$ cat src/rtl/imem_loader_pkg.sv
// Shared constants for the boot loader: sync byte, framing FSM and UART bit FSM encodings.
package imem_loader_pkg;

    localparam logic [7:0] LOADER_SYNC = 8'hA5;

    localparam logic [2:0] LD_IDLE   = 3'd0;
    localparam logic [2:0] LD_CNT_LO = 3'd1;
    localparam logic [2:0] LD_CNT_HI = 3'd2;
    localparam logic [2:0] LD_DATA   = 3'd3;
    localparam logic [2:0] LD_DONE   = 3'd4;
    localparam logic [2:0] LD_ERR    = 3'd5;

    localparam logic [2:0] RX_IDLE    = 3'd0;
    localparam logic [2:0] RX_START   = 3'd1;
    localparam logic [2:0] RX_DATA    = 3'd2;
    localparam logic [2:0] RX_STOP    = 3'd3;
    localparam logic [2:0] RX_CLEANUP = 3'd4;

    // An image longer than the word-addressable imem would wrap onto itself.
    function automatic logic cnt_overflows(input logic [15:0] n, input int addr_width);
        return 32'(n) > (32'd1 << (addr_width - 2));
    endfunction

    function automatic logic is_loading(input logic [2:0] st);
        return (st == LD_CNT_LO) || (st == LD_CNT_HI) || (st == LD_DATA);
    endfunction

endpackage

$ cat src/rtl/imem_loader_uart_rx.sv
// 8N1 UART receiver: double-flop synchroniser, mid-bit start qualification, centre sampling.
// Latency: byte_valid / frame_err pulse at the stop-bit centre.
// Backpressure: none; a byte is a single-cycle strobe and must be consumed when presented.
module uart_rx
    import imem_loader_pkg::*;
#(
    parameter int CLKS_PER_BIT = 868
) (
    input  logic       clk,
    input  logic       rst,
    input  logic       rx_serial,
    output logic [7:0] byte_out,
    output logic       byte_valid,
    output logic       frame_err
);

    localparam int CW = (CLKS_PER_BIT > 1) ? $clog2(CLKS_PER_BIT) : 1;
    localparam logic [CW-1:0] FULL_BIT = CW'(CLKS_PER_BIT - 1);
    localparam logic [CW-1:0] HALF_BIT = CW'(CLKS_PER_BIT / 2 - 1);

    logic          rx_meta;
    logic          rx_s;
    logic [2:0]    rx_state;
    logic [CW-1:0] clk_cnt;
    logic [2:0]    bit_idx;
    logic [7:0]    shreg;

    always_ff @(posedge clk or negedge rst) begin
        if (!rst) begin
            rx_meta <= 1'b1;
            rx_s    <= 1'b1;
        end else begin
            rx_meta <= rx_serial;
            rx_s    <= rx_meta;
        end
    end

    always_ff @(posedge clk or negedge rst) begin
        if (!rst) begin
            rx_state   <= RX_IDLE;
            clk_cnt    <= '0;
            bit_idx    <= '0;
            shreg      <= '0;
            byte_valid <= 1'b0;
            frame_err  <= 1'b0;
        end else begin
            byte_valid <= 1'b0;
            frame_err  <= 1'b0;
            case (rx_state)
                RX_IDLE: begin
                    clk_cnt <= '0;
                    bit_idx <= '0;
                    if (!rx_s) rx_state <= RX_START;
                end
                RX_START: begin
                    if (clk_cnt == HALF_BIT) begin
                        clk_cnt  <= '0;
                        // A glitch that is gone by mid-bit is not a start bit.
                        rx_state <= rx_s ? RX_IDLE : RX_DATA;
                    end else begin
                        clk_cnt <= clk_cnt + 1'b1;
                    end
                end
                RX_DATA: begin
                    if (clk_cnt == FULL_BIT) begin
                        clk_cnt <= '0;
                        shreg   <= {rx_s, shreg[7:1]};
                        bit_idx <= bit_idx + 1'b1;
                        if (bit_idx == 3'd7) rx_state <= RX_STOP;
                    end else begin
                        clk_cnt <= clk_cnt + 1'b1;
                    end
                end
                RX_STOP: begin
                    if (clk_cnt == FULL_BIT) begin
                        clk_cnt    <= '0;
                        byte_valid <= rx_s;
                        frame_err  <= !rx_s;
                        rx_state   <= RX_CLEANUP;
                    end else begin
                        clk_cnt <= clk_cnt + 1'b1;
                    end
                end
                RX_CLEANUP: begin
                    // After a low stop bit, wait for the line to return high before hunting.
                    if (rx_s) rx_state <= RX_IDLE;
                end
                default: rx_state <= RX_IDLE;
            endcase
        end
    end

    assign byte_out = shreg;

endmodule

$ cat src/rtl/imem_loader.sv
// Boot loader: framed UART image -> 32-bit imem writes; holds the CPU in reset until the image lands.
// Latency: final stop-bit centre -> imem_we 1 cycle; final imem_we -> cpu_rst low 1 cycle.
// Backpressure: none; imem must accept a write every cycle imem_we is high.
module imem_loader
    import imem_loader_pkg::*;
#(
    parameter int CLKS_PER_BIT = 868,
    parameter int ADDR_WIDTH   = 16,
    parameter int WIDTH        = 32
) (
    input  logic                  clk,
    input  logic                  rst,
    input  logic                  rx_serial,
    output logic                  imem_we,
    output logic [ADDR_WIDTH-1:0] imem_waddr,
    output logic [WIDTH-1:0]      imem_wdata,
    output logic                  cpu_rst,
    output logic                  busy,
    output logic                  err
);

    logic [7:0]            rx_byte;
    logic                  byte_valid;
    logic                  frame_err;

    logic [2:0]            state;
    logic [15:0]           cnt_rem;
    logic [1:0]            idx;
    logic [ADDR_WIDTH-1:0] word_addr;
    logic [23:0]           lane_buf;
    logic [15:0]           hdr_cnt;

    uart_rx #(
        .CLKS_PER_BIT(CLKS_PER_BIT)
    ) u_rx (
        .clk        (clk),
        .rst        (rst),
        .rx_serial  (rx_serial),
        .byte_out   (rx_byte),
        .byte_valid (byte_valid),
        .frame_err  (frame_err)
    );

    // The low count byte is parked in cnt_rem[7:0] until the high byte arrives.
    assign hdr_cnt = {rx_byte, cnt_rem[7:0]};

    always_ff @(posedge clk or negedge rst) begin
        if (!rst) begin
            state      <= LD_IDLE;
            cnt_rem    <= '0;
            idx        <= '0;
            word_addr  <= '0;
            lane_buf   <= '0;
            imem_we    <= 1'b0;
            imem_waddr <= '0;
            imem_wdata <= '0;
            cpu_rst    <= 1'b1;
            busy       <= 1'b0;
            err        <= 1'b0;
        end else begin
            imem_we <= 1'b0;
            if (state == LD_DONE) begin
                cpu_rst <= 1'b0;
                busy    <= 1'b0;
            end

            if (frame_err && is_loading(state)) begin
                state <= LD_ERR;
                err   <= 1'b1;
                busy  <= 1'b0;
            end else if (byte_valid) begin
                case (state)
                    LD_IDLE, LD_DONE, LD_ERR: begin
                        if (rx_byte == LOADER_SYNC) begin
                            state   <= LD_CNT_LO;
                            err     <= 1'b0;
                            cpu_rst <= 1'b1;
                            busy    <= 1'b1;
                        end
                    end
                    LD_CNT_LO: begin
                        cnt_rem[7:0] <= rx_byte;
                        state        <= LD_CNT_HI;
                    end
                    LD_CNT_HI: begin
                        if (hdr_cnt == 16'd0) begin
                            state <= LD_DONE;
                        end else if (cnt_overflows(hdr_cnt, ADDR_WIDTH)) begin
                            state <= LD_ERR;
                            err   <= 1'b1;
                            busy  <= 1'b0;
                        end else begin
                            state     <= LD_DATA;
                            cnt_rem   <= hdr_cnt;
                            idx       <= 2'd0;
                            word_addr <= '0;
                        end
                    end
                    LD_DATA: begin
                        idx <= idx + 1'b1;
                        case (idx)
                            2'd0: lane_buf[7:0]   <= rx_byte;
                            2'd1: lane_buf[15:8]  <= rx_byte;
                            2'd2: lane_buf[23:16] <= rx_byte;
                            default: begin
                                imem_we    <= 1'b1;
                                imem_wdata <= WIDTH'({rx_byte, lane_buf});
                                imem_waddr <= word_addr;
                                word_addr  <= word_addr + ADDR_WIDTH'(4);
                                cnt_rem    <= cnt_rem - 1'b1;
                                if (cnt_rem == 16'd1) state <= LD_DONE;
                            end
                        endcase
                    end
                    default: state <= LD_IDLE;
                endcase
            end
        end
    end

endmodule

$ cat config.mk
export PLATFORM = asap7
export DESIGN_NAME = imem_loader
export DESIGN_NICKNAME = d
export VERILOG_FILES = /design/src/rtl/imem_loader_pkg.sv /design/src/rtl/imem_loader_uart_rx.sv /design/src/rtl/imem_loader.sv
export SDC_FILE = /design/constraint.sdc
export NUM_CORES = 1
export LEC_CHECK = 0
export BUFFER_PORTS_ARGS = -buffer_cell BUFx3_ASAP7_75t_R
export CELL_PAD_IN_SITES_DETAIL_PLACEMENT = 1
export CELL_PAD_IN_SITES_GLOBAL_PLACEMENT = 1
export CORE_ASPECT_RATIO = 1.1
export CORE_MARGIN = 1
export CORE_UTILIZATION = 55
export CORNER = TC
export CTS_BUF_LIST = BUFx4_ASAP7_75t_R
export DETAILED_ROUTE_END_ITERATION = 12
export PLACE_DENSITY = 0.95
export RECOVER_POWER = 25
export SETUP_SLACK_MARGIN = 30.0
export SKIP_CTS_REPAIR_TIMING = 1
export SLEW_MARGIN = 20
export SYNTH_ARGS = -nofsm -noshare
export SYNTH_HDL_FRONTEND = slang
export SYNTH_HIERARCHICAL = 1
export SYNTH_MINIMUM_KEEP_SIZE = 0
export SYNTH_SLANG_ARGS = --single-unit
$ cat constraint.sdc
# times in ps, capacitances in fF
create_clock -name clk -period 710 [get_ports clk]
set_input_delay 142 -clock clk [delete_from_list [all_inputs] [get_ports clk]]
set_output_delay 142 -clock clk [all_outputs]
set_load 3 [all_outputs]
## Word level (Yosys, flattened, before mapping)

Cells that the tools add are included.
W data, S select, Z words.

- Flip-flop bits (word level): 141
- Input port bits: 3
- Output and inout port bits: 52
- Word-level logic and storage cells: 149

- $add $sub $neg: 5
- Order comparisons: 1
- Equality and inequality tests: 30
- Mux-type cells: 59
- Bitwise gates (word level): 3
- Reduce and logical (&&, ||, !) cells: 29

Operator list:

| cell | number |
|---|---|
| $mux W16 | 6 |
| $mux W3 | 14 |
| $pmux W16 S2 | 1 |
| $pmux W10 S3 | 1 |
| $mux W1 | 24 |
| $pmux W8 S3 | 1 |
| $mux W10 | 2 |
| $reduce_and A4 Y1 | 5 |
| $add A16 B3 Y16 const B | 1 |
| $eq A16 B1 Y1 const B | 1 |
| $gt A16 B15 Y1 const B | 1 |
| $logic_not A16 Y1 | 1 |
| $pmux W8 S2 | 1 |
| $sub A16 B1 Y16 const B | 1 |
| $pmux W3 S5 | 1 |
| $reduce_and A5 Y1 | 3 |
| $eq A3 B2 Y1 const B | 4 |
| $eq A3 B3 Y1 const B | 4 |
| $pmux W3 S4 | 1 |
| $reduce_and A6 Y1 | 2 |
| $add A10 B1 Y10 const B | 1 |
| $eq A10 B10 Y1 const B | 1 |
| $eq A10 B9 Y1 const B | 1 |
| $ne A2 B1 Y1 const B | 5 |
| 25 further kinds | 44 |

## Longest topological paths before layout

Gate-level depths: netlist of the first run.

- Depth in word-level cells: 7
- Mapped depth: 10
- Mapped depth without buffers: 8

## Hierarchy

The synthesis of the first run kept the hierarchy.

Modules (own cells, without submodules):

| module | instances | cells an instance | area each (um^2) | seq. area each (um^2) |
|---|---|---|---|---|
| imem_loader | 1 | 566 | 81.152 | 41.320 |
| uart_rx | 1 | 149 | 21.506 | 10.614 |

## Least setup slack after synthesis of the first run

Ideal clock, no wire load.

- Path type: register -> register
- Start point: reg u_rx.byte_valid
- End point: reg word_addr[3]
- Setup time: 26.0 ps
- Arrival: 305.5 ps
- Data required time: 684.0 ps
- Path slack: 378.5 ps
- Cell stages (with the launch flop): 11
- Buffers on the path: 3
- Period minus slack after synthesis: 331.5 ps
- Path through: DFFASRHQNx1 -> INVx1 -> INVx1 -> OR5x1 -> OR2x2 -> BUFx3 -> INVx2 -> BUFx4f -> BUFx3 -> NAND2x1 -> OAI21x1

- Longest elaborated chain between the ends: 1

RTL lines:

| element | line | text |
|---|---|---|
| start: declaration | imem_loader_uart_rx.sv:13 | `output logic byte_valid,` |
| start signal: assignment | imem_loader_uart_rx.sv:77 | `byte_valid <= rx_s;` |
| $reduce_and A6 Y1 (no line) | -- |  |
| end signal: assignment | imem_loader.sv:109 | `word_addr <= word_addr + ADDR_WIDTH'(4);` |
| end: declaration | imem_loader.sv:29 | `logic [ADDR_WIDTH-1:0] word_addr;` |

No other way between the ends.
A chain may end at the register's enable or synchronous reset.

## Final worst setup path of the first run

- Start point: reg state[2]
- End point: reg word_addr[12]

- Longest elaborated chain between the ends: 6
- Elaborated cells on any way between the ends: 13
- Those cells by class: 6 x eq/ne; 1 x mux; 1 x bitwise; 5 x reduce/logical

RTL lines:

| element | line | text |
|---|---|---|
| start: declaration | imem_loader.sv:26 | `logic [2:0] state;` |
| start signal: assignment | imem_loader.sv:49 | `state <= LD_IDLE;` |
| start signal: assignment | imem_loader.sv:68 | `state <= LD_ERR;` |
| start signal: assignment | imem_loader.sv:75 | `state <= LD_CNT_LO;` |
| $eq A3 B1 Y1 or $eq A3 B2 Y1 (tied branches) | imem_loader_pkg.sv:25, imem_loader.sv:72 |  |
| $logic_or A1 B1 Y1 (2 in a row) | imem_loader_pkg.sv:25 | `return (st == LD_CNT_LO) \|\| (st == LD_CNT_HI) \|\| (st == LD_DATA);` |
| $logic_and A1 B1 Y1 | imem_loader.sv:67 | `if (frame_err && is_loading(state)) begin` |
| $not A1 Y1 (no line) | -- |  |
| $reduce_and A6 Y1 (no line) | -- |  |

Parallel ways exist; a longest one is shown, timed or not.

==> results of run 1 <==
[logic make-up (layout without fill, tap and decap cells)]
group,count (synthesis),after routing,share of synthesized area [%]
xor+xnor,2,2,0.341
buf+inv,144,183,8.27
compound gates,211,211,21.3
simple gates,218,218,19.4
flops,137,137,50.6
other cells,3,139,0.128
[registers in the layout, indices dropped and copies added (netlist names), 2 cells and up]
| name | cells |
|---|---|
| imem_wdata | 32 |
| lane_buf | 24 |
| cnt_rem | 16 |
| imem_waddr | 14 |
| word_addr | 14 |
| u_rx/clk_cnt | 10 |
| u_rx/byte_out | 8 |
| state | 3 |
| u_rx/bit_idx | 3 |
| u_rx/rx_state | 3 |
| idx | 2 |
[area by class of cell]
type	instances	area, um^2	area share [%]
multi-input cells	431	42.1	36.4
repair buffers	56	4.97	4.30
clock inverters	14	1.41	1.22
well taps	104	3.03	2.62
flip-flops and latches	137	51.9	44.9
tie cells	139	6.08	5.26
inverters	95	4.20	3.63
clock buffers	18	1.84	1.59
[worst min path at each step]
stage	from	endpoint	cells after the start
floorplan	u_rx/rx_meta	u_rx/rx_s	1
global placement	u_rx/rx_meta	u_rx/rx_s	1
detailed placement	u_rx/rx_meta	u_rx/rx_s	1
CTS	u_rx/rx_meta	u_rx/rx_s	1
global route	u_rx/rx_meta	u_rx/rx_s	1
finish	u_rx/rx_meta	u_rx/rx_s	1
[power groups by stage]
| stage | clock [mW] | sequential, mW | combinational (mW) |
|---|---|---|---|
| 5_1_grt | 0.153 | 0.124 | 0.0119 |
| 3_5_place_dp | 0 | 0.128 | 0.0106 |
| 2_1_floorplan | 0 | 0.128 | 0.00584 |
| 3_3_place_gp | 0 | 0.128 | 0.0105 |
| 6_report | 0.146 | 0.124 | 0.0109 |
| 4_1_cts | 0.147 | 0.124 | 0.0106 |
[cells in the mapped netlist, types with 5 or more instances]
cell type / count / share of area [%]
AO21x1: 71 / 6.1
DFFASRHQNx1: 137 / 51
NAND2x1: 78 / 6.6
AND4x1: 8 / 0.80
OR4x1: 11 / 1.1
BUFx3: 11 / 0.94
AOI22x1: 5 / 0.71
OAI21x1: 14 / 1.6
AO32x1: 8 / 0.91
OAI22x1: 6 / 0.85
OR5x1: 5 / 0.57
OA21x2: 81 / 8.1
INVx1: 93 / 4.0
AND2x2: 18 / 1.5
BUFx2: 31 / 2.2
AOI21x1: 13 / 1.5
OA211x2: 7 / 0.80
OR3x1: 24 / 2.0
NOR2x1: 26 / 2.2
AND3x1: 26 / 2.2
OR2x2: 10 / 0.85
[stage by stage]
step | worst slack [ps] | std cells
floorplan | 378 | 851
global placement | 223 | 960
detailed placement | 208 | 960
CTS | 203 | 992
global route | 186 | 994
finish | 202 | 994
[routing by layer]
| metal | part of all wire (%) | vias up | global-route usage [%] |
|---|---|---|---|
| M6 | 0 | 0 | 0 |
| M1 | - | 2566 | - |
| M3 | 56 | 468 | 24.5 |
| M5 | 1.7 | 0 | 2.11 |
| M2 | 34 | 4034 | 23.2 |
| M4 | 9.0 | 49 | 2.45 |
| M7 | 0 | - | 0 |
==> impl_metrics.json, run 1 <==
{
  "status": "finished, violations left",
  "violations": "slew limit",
  "syn_area_um2": 103,
  "arrival_ps": 564,
  "clockPowerShare_pct": 52.0,
  "rsz0062_at_grt": "false",
  "first_iter_violations": 160,
  "crit_buf_inv": 2,
  "reg2regPathDepth": 7,
  "wl_per_cell_um": 2.15,
  "drt_pass1_iterations": 4,
  "antennaDiodeCount": 0,
  "clk_path_buf_depth": 2,
  "r2r_end": "word_addr[12]",
  "r2r_slack_ps": 202,
  "slew_violations": 84,
  "maxCapViolations": 0,
  "cts.sinks": 137,
  "design_area_um2": 116,
  "crit_top_cell": "NAND2x1",
  "crit_path_end_kind": "flip-flop",
  "critPathMaxFanout": 77,
  "place_area_um2": 112,
  "grt_pass1_vias": 6737,
  "core_area_um2": 182,
  "grt_overflow": 0,
  "tightest_slew_ps": 351,
  "finalPower_mw": 0.281,
  "area_growth_pct": 12.6,
  "drt_wl_total_mm": 2.14,
  "comb_power_share_pct": 3.9,
  "drive_gt1_share_pct": 23.9,
  "start_util_pct": 56.4,
  "cp.depth": 7,
  "path_class": "reg2reg",
  "drcViolationCount": 0,
  "skew_ps": 5.98,
  "reg2reg_from": "state[2]",
  "fin_crit_ps": 508,
  "route.vias.total": 7117,
  "clk_pin_slew_worst_paths_ps": 26,
  "synth_cell_types": 39,
  "route.m4.wl_um": 192,
  "synth_seq_cells": 137,
  "cp-start-kind": "flip-flop",
  "grt_first_pass_wirelength_mm": 3.42,
  "setup_tns_ps": 0,
  "cts_buffers": 17,
  "cts_tree": "done",
  "hpwl_mm": 1.52,
  "worst_ep_required_time_ps": 766,
  "num_rows": 52,
  "ys_warn_count": 33,
  "worst_path_max_delay_cell": "INVx3",
  "fillers": 1346,
  "switching_share_pct": 36.4,
  "setup_viol": 0,
  "layout_common_cells": "137 x DFFASRHQNx1, 137 x TIEHIx1, 93 x INVx1",
  "grt_max_degree": 84,
  "switchingPower_mw": 0.102,
  "cp-endpoint": "word_addr[12]",
  "yosysSeqAreaShare_pct": 50.6,
  "async_flop_share_pct": 100,
  "holdWs_ps": 47.4,
  "p_per_area_nw_per_um2": 2430,
  "avgSynthCellArea_um2": 0.144,
  "clkLatencyLatePin_ps": 76,
  "cts-root-buf": "BUFx4",
  "gp_congestion": 0.574,
  "die_area_um2": 245,
  "path_cells": "INVx1 > OR5x1 > OR2x2 > INVx3 > NAND2x1 > OR3x1 > NAND2x1",
  "utilization_pct": 63.5,
  "ir_drop_uv": 1060,
  "port-buffer-count": 52,
  "die_h_um": 16.3,
  "postRouteAntennaNets": 0,
  "sequentialPowerShare_pct": 44.2,
  "wl_m3_mm": 1.19,
  "crit_family": "simple AND/OR/NAND/NOR gates",
  "period_share_pct": 71.6,
  "cellLeakagePower_nw": 95.3,
  "htree_levels": 4,
  "power.internal_mw": 0.179,
  "nets": 880,
  "wl_m2_um": 720,
  "fmax_mhz": 1970,
  "die_x_um": 15.0,
  "synth_flop_cell": "DFFASRHQNx1",
  "grt_usage_pct": 10.8,
  "num_io_pins": 55,
  "routed_via_density": 7.16,
  "worstHoldPathType": "reg2reg",
  "hold_viol": 0,
  "startpoint": "state[2]",
  "slew_headroom_pct": -9.70,
  "synthCells": 715,
  "cp_slowest_stage_delay_ps": 105
}
No activity file was read; power rests on OpenSTA's default activity.
==> run 2, diff against run 1 <==
--- a/config.mk
+++ b/config.mk
@@ -10,11 +10,11 @@
 export CELL_PAD_IN_SITES_GLOBAL_PLACEMENT = 1
 export CORE_ASPECT_RATIO = 1.1
 export CORE_MARGIN = 1
-export CORE_UTILIZATION = 55
+export CORE_UTILIZATION = 46
 export CORNER = TC
 export CTS_BUF_LIST = BUFx4_ASAP7_75t_R
 export DETAILED_ROUTE_END_ITERATION = 12
-export PLACE_DENSITY = 0.95
+export PLACE_DENSITY = 0.91
 export RECOVER_POWER = 25
 export SETUP_SLACK_MARGIN = 30.0
 export SKIP_CTS_REPAIR_TIMING = 1
==> constraint.sdc (replaced) <==
# times in ps, capacitances in fF
create_clock -name clk -period 423 [get_ports clk]
set_input_delay 84.6 -clock clk [delete_from_list [all_inputs] [get_ports clk]]
set_output_delay 84.6 -clock clk [all_outputs]
set_load 3 [all_outputs]
==> run 2 against run 1 <==
Compared with the run above: the run now ends clean; combinational power up 71%; sequential share of layout area decreased by 1.2 points; core utilization decreased by 9.1 points; flip-flop and latch count did not move; setup slack worse by 160 ps; cell count is 2.8% higher; final area grew 2.8%; sequential power grew 68%; global-route usage shrank 1.6 points; clock power is 91% higher; total power up 80%; die area up 17%; largest power group unchanged.
==> impl_metrics.json, run 2 (synthesis gave the netlist of run 1 again) <==
{
  "status": "complete, no violations",
  "wl_m3_mm": 1.17,
  "largest_register_ffs": 32,
  "clk_path_buf_depth": 2,
  "route.m4.wl_um": 171,
  "reg2reg_from": "u_rx/byte_valid",
  "area_growth_pct": 15.8,
  "wl_per_cell_um": 2.06,
  "grt_first_pass_wirelength_mm": 3.39,
  "min_path_cells": 2,
  "cts_tree": "done",
  "skew_ps": 6.56,
  "hold_viol": 0,
  "gp_congestion": 0.583,
  "grt_usage_pct": 9.20,
  "cts-root-buf": "BUFx4",
  "cellLeakagePower_nw": 99.4,
  "crit_buf_inv": 4,
  "grt_pass1_vias": 6692,
  "worst_ep_required_time_ps": 484,
  "die_h_um": 17.7,
  "p_per_area_nw_per_um2": 4260,
  "grt_max_degree": 58,
  "path_cells": "INVx1 > INVx1 > OR5x1 > OR2x2 > INVx3 > BUFx10 > AND2x2 > AO21x1",
  "worstHoldPathType": "in2reg",
  "min_delay_worst_endpoint": "u_rx/rx_meta",
  "setup_viol": 0,
  "start_util_pct": 47.0,
  "drcViolationCount": 0,
  "layout_common_cells": "137 x DFFASRHQNx1, 137 x TIEHIx1, 93 x INVx1",
  "grt_overflow": 0,
  "die_x_um": 16.2,
  "antennaDiodeCount": 0,
  "drt_wl_total_mm": 2.11,
  "tightest_slew_ps": 274,
  "top_register": "imem_wdata",
  "core_area_um2": 219,
  "setup_tns_ps": 0,
  "slew_violations": 0,
  "clk_pin_slew_worst_paths_ps": 28,
  "port-buffer-count": 52,
  "place_area_um2": 114,
  "fin_crit_ps": 380,
  "hpwl_mm": 1.47,
  "rsz0062_at_grt": "false",
  "postRouteAntennaNets": 0,
  "min_from": "rx_serial",
  "route.vias.total": 7066,
  "design_area_um2": 119,
  "critPathMaxFanout": 45,
  "period_share_pct": 89.9,
  "cp_slowest_stage_delay_ps": 68,
  "top_regs": "imem_wdata (32), lane_buf (24), cnt_rem (16)",
  "ir_drop_uv": 1690,
  "reg2regPathDepth": 8,
  "worst_path_max_delay_cell": "OR5x1",
  "crit_top_cell": "INVx1",
  "clkLatencyLatePin_ps": 78,
  "crit_path_end_kind": "flip-flop",
  "cp-start-kind": "flip-flop",
  "utilization_pct": 54.4,
  "num_rows": 57,
  "r2r_slack_ps": 43,
  "slew_headroom_pct": 14.4,
  "maxCapViolations": 0,
  "die_area_um2": 287,
  "first_iter_violations": 215,
  "path_class": "reg2reg",
  "num_io_pins": 55,
  "finalPower_mw": 0.506,
  "r2r_end": "imem_wdata[25]",
  "drt_pass1_iterations": 4,
  "htree_levels": 4,
  "cts_buffers": 17,
  "nets": 898,
  "cts.sinks": 137,
  "crit_family": "simple AND/OR/NAND/NOR gates",
  "arrival_ps": 441,
  "fmax_mhz": 2630,
  "drive_gt1_share_pct": 25.4,
  "wl_m2_um": 719,
  "routed_via_density": 6.91
}
[run 2: worst max path at each step]
stage | startpoint | to | depth (start not counted)
2_1_floorplan | u_rx/byte_valid | word_addr[3] | 10
3_3_place_gp | u_rx/byte_valid | word_addr[7] | 9
3_5_place_dp | u_rx/byte_valid | word_addr[7] | 9
4_1_cts | u_rx/byte_valid | word_addr[7] | 9
5_1_grt | u_rx/byte_valid | imem_wdata[25] | 8
6_report | u_rx/byte_valid | imem_wdata[25] | 8
[run 2: cell type report]
| type | instances | area [um^2] |
|---|---|---|
| clock buffers | 17 | 1.74 |
| clock inverters | 15 | 2.96 |
| fillers | 1516 | 99.7 |
| inverters | 95 | 4.20 |
| multi-input cells | 431 | 42.1 |
| flip-flops and latches | 137 | 51.9 |
| well taps | 114 | 3.32 |
| tie cells | 139 | 6.08 |
| repair buffers | 74 | 6.50 |
[run 2: worst reg2reg max path: stages (launching register included)]
cell and delay, ps:
DFFASRHQNx1 58, INVx1 26, INVx1 22, OR5x1 68, OR2x2 39, INVx3 37, BUFx10 49, AND2x2 51
AO21x1 15
[run 2: layer usage]
metal	up-vias	global-route usage [%]	part of all wire [%]
M1	2603	-	-
M2	4030	19.8	34
M3	386	20.6	55
M4	47	1.99	8.1
M5	0	2.24	2.2
M6	0	0	0
M7	-	0	0
[run 2: where the power goes]
group	internal [mW]	total, mW	switching, mW
registers	0.208	0.208	0.000206
logic	0.000976	0.0186	0.0175
clock network	0.0991	0.279	0.180
total	0.308	0.506	0.198
[run 2: stage by stage]
stage	hold WS [ps]	cells	setup WS, ps
final	20.6	1022	42.7
after global routing	13.8	1022	33.4
after CTS	-0.0916	1021	54.7
after detailed placement	47.7	989	56.5
after global placement	47.0	989	67.2
after floorplan	46.6	851	91.5
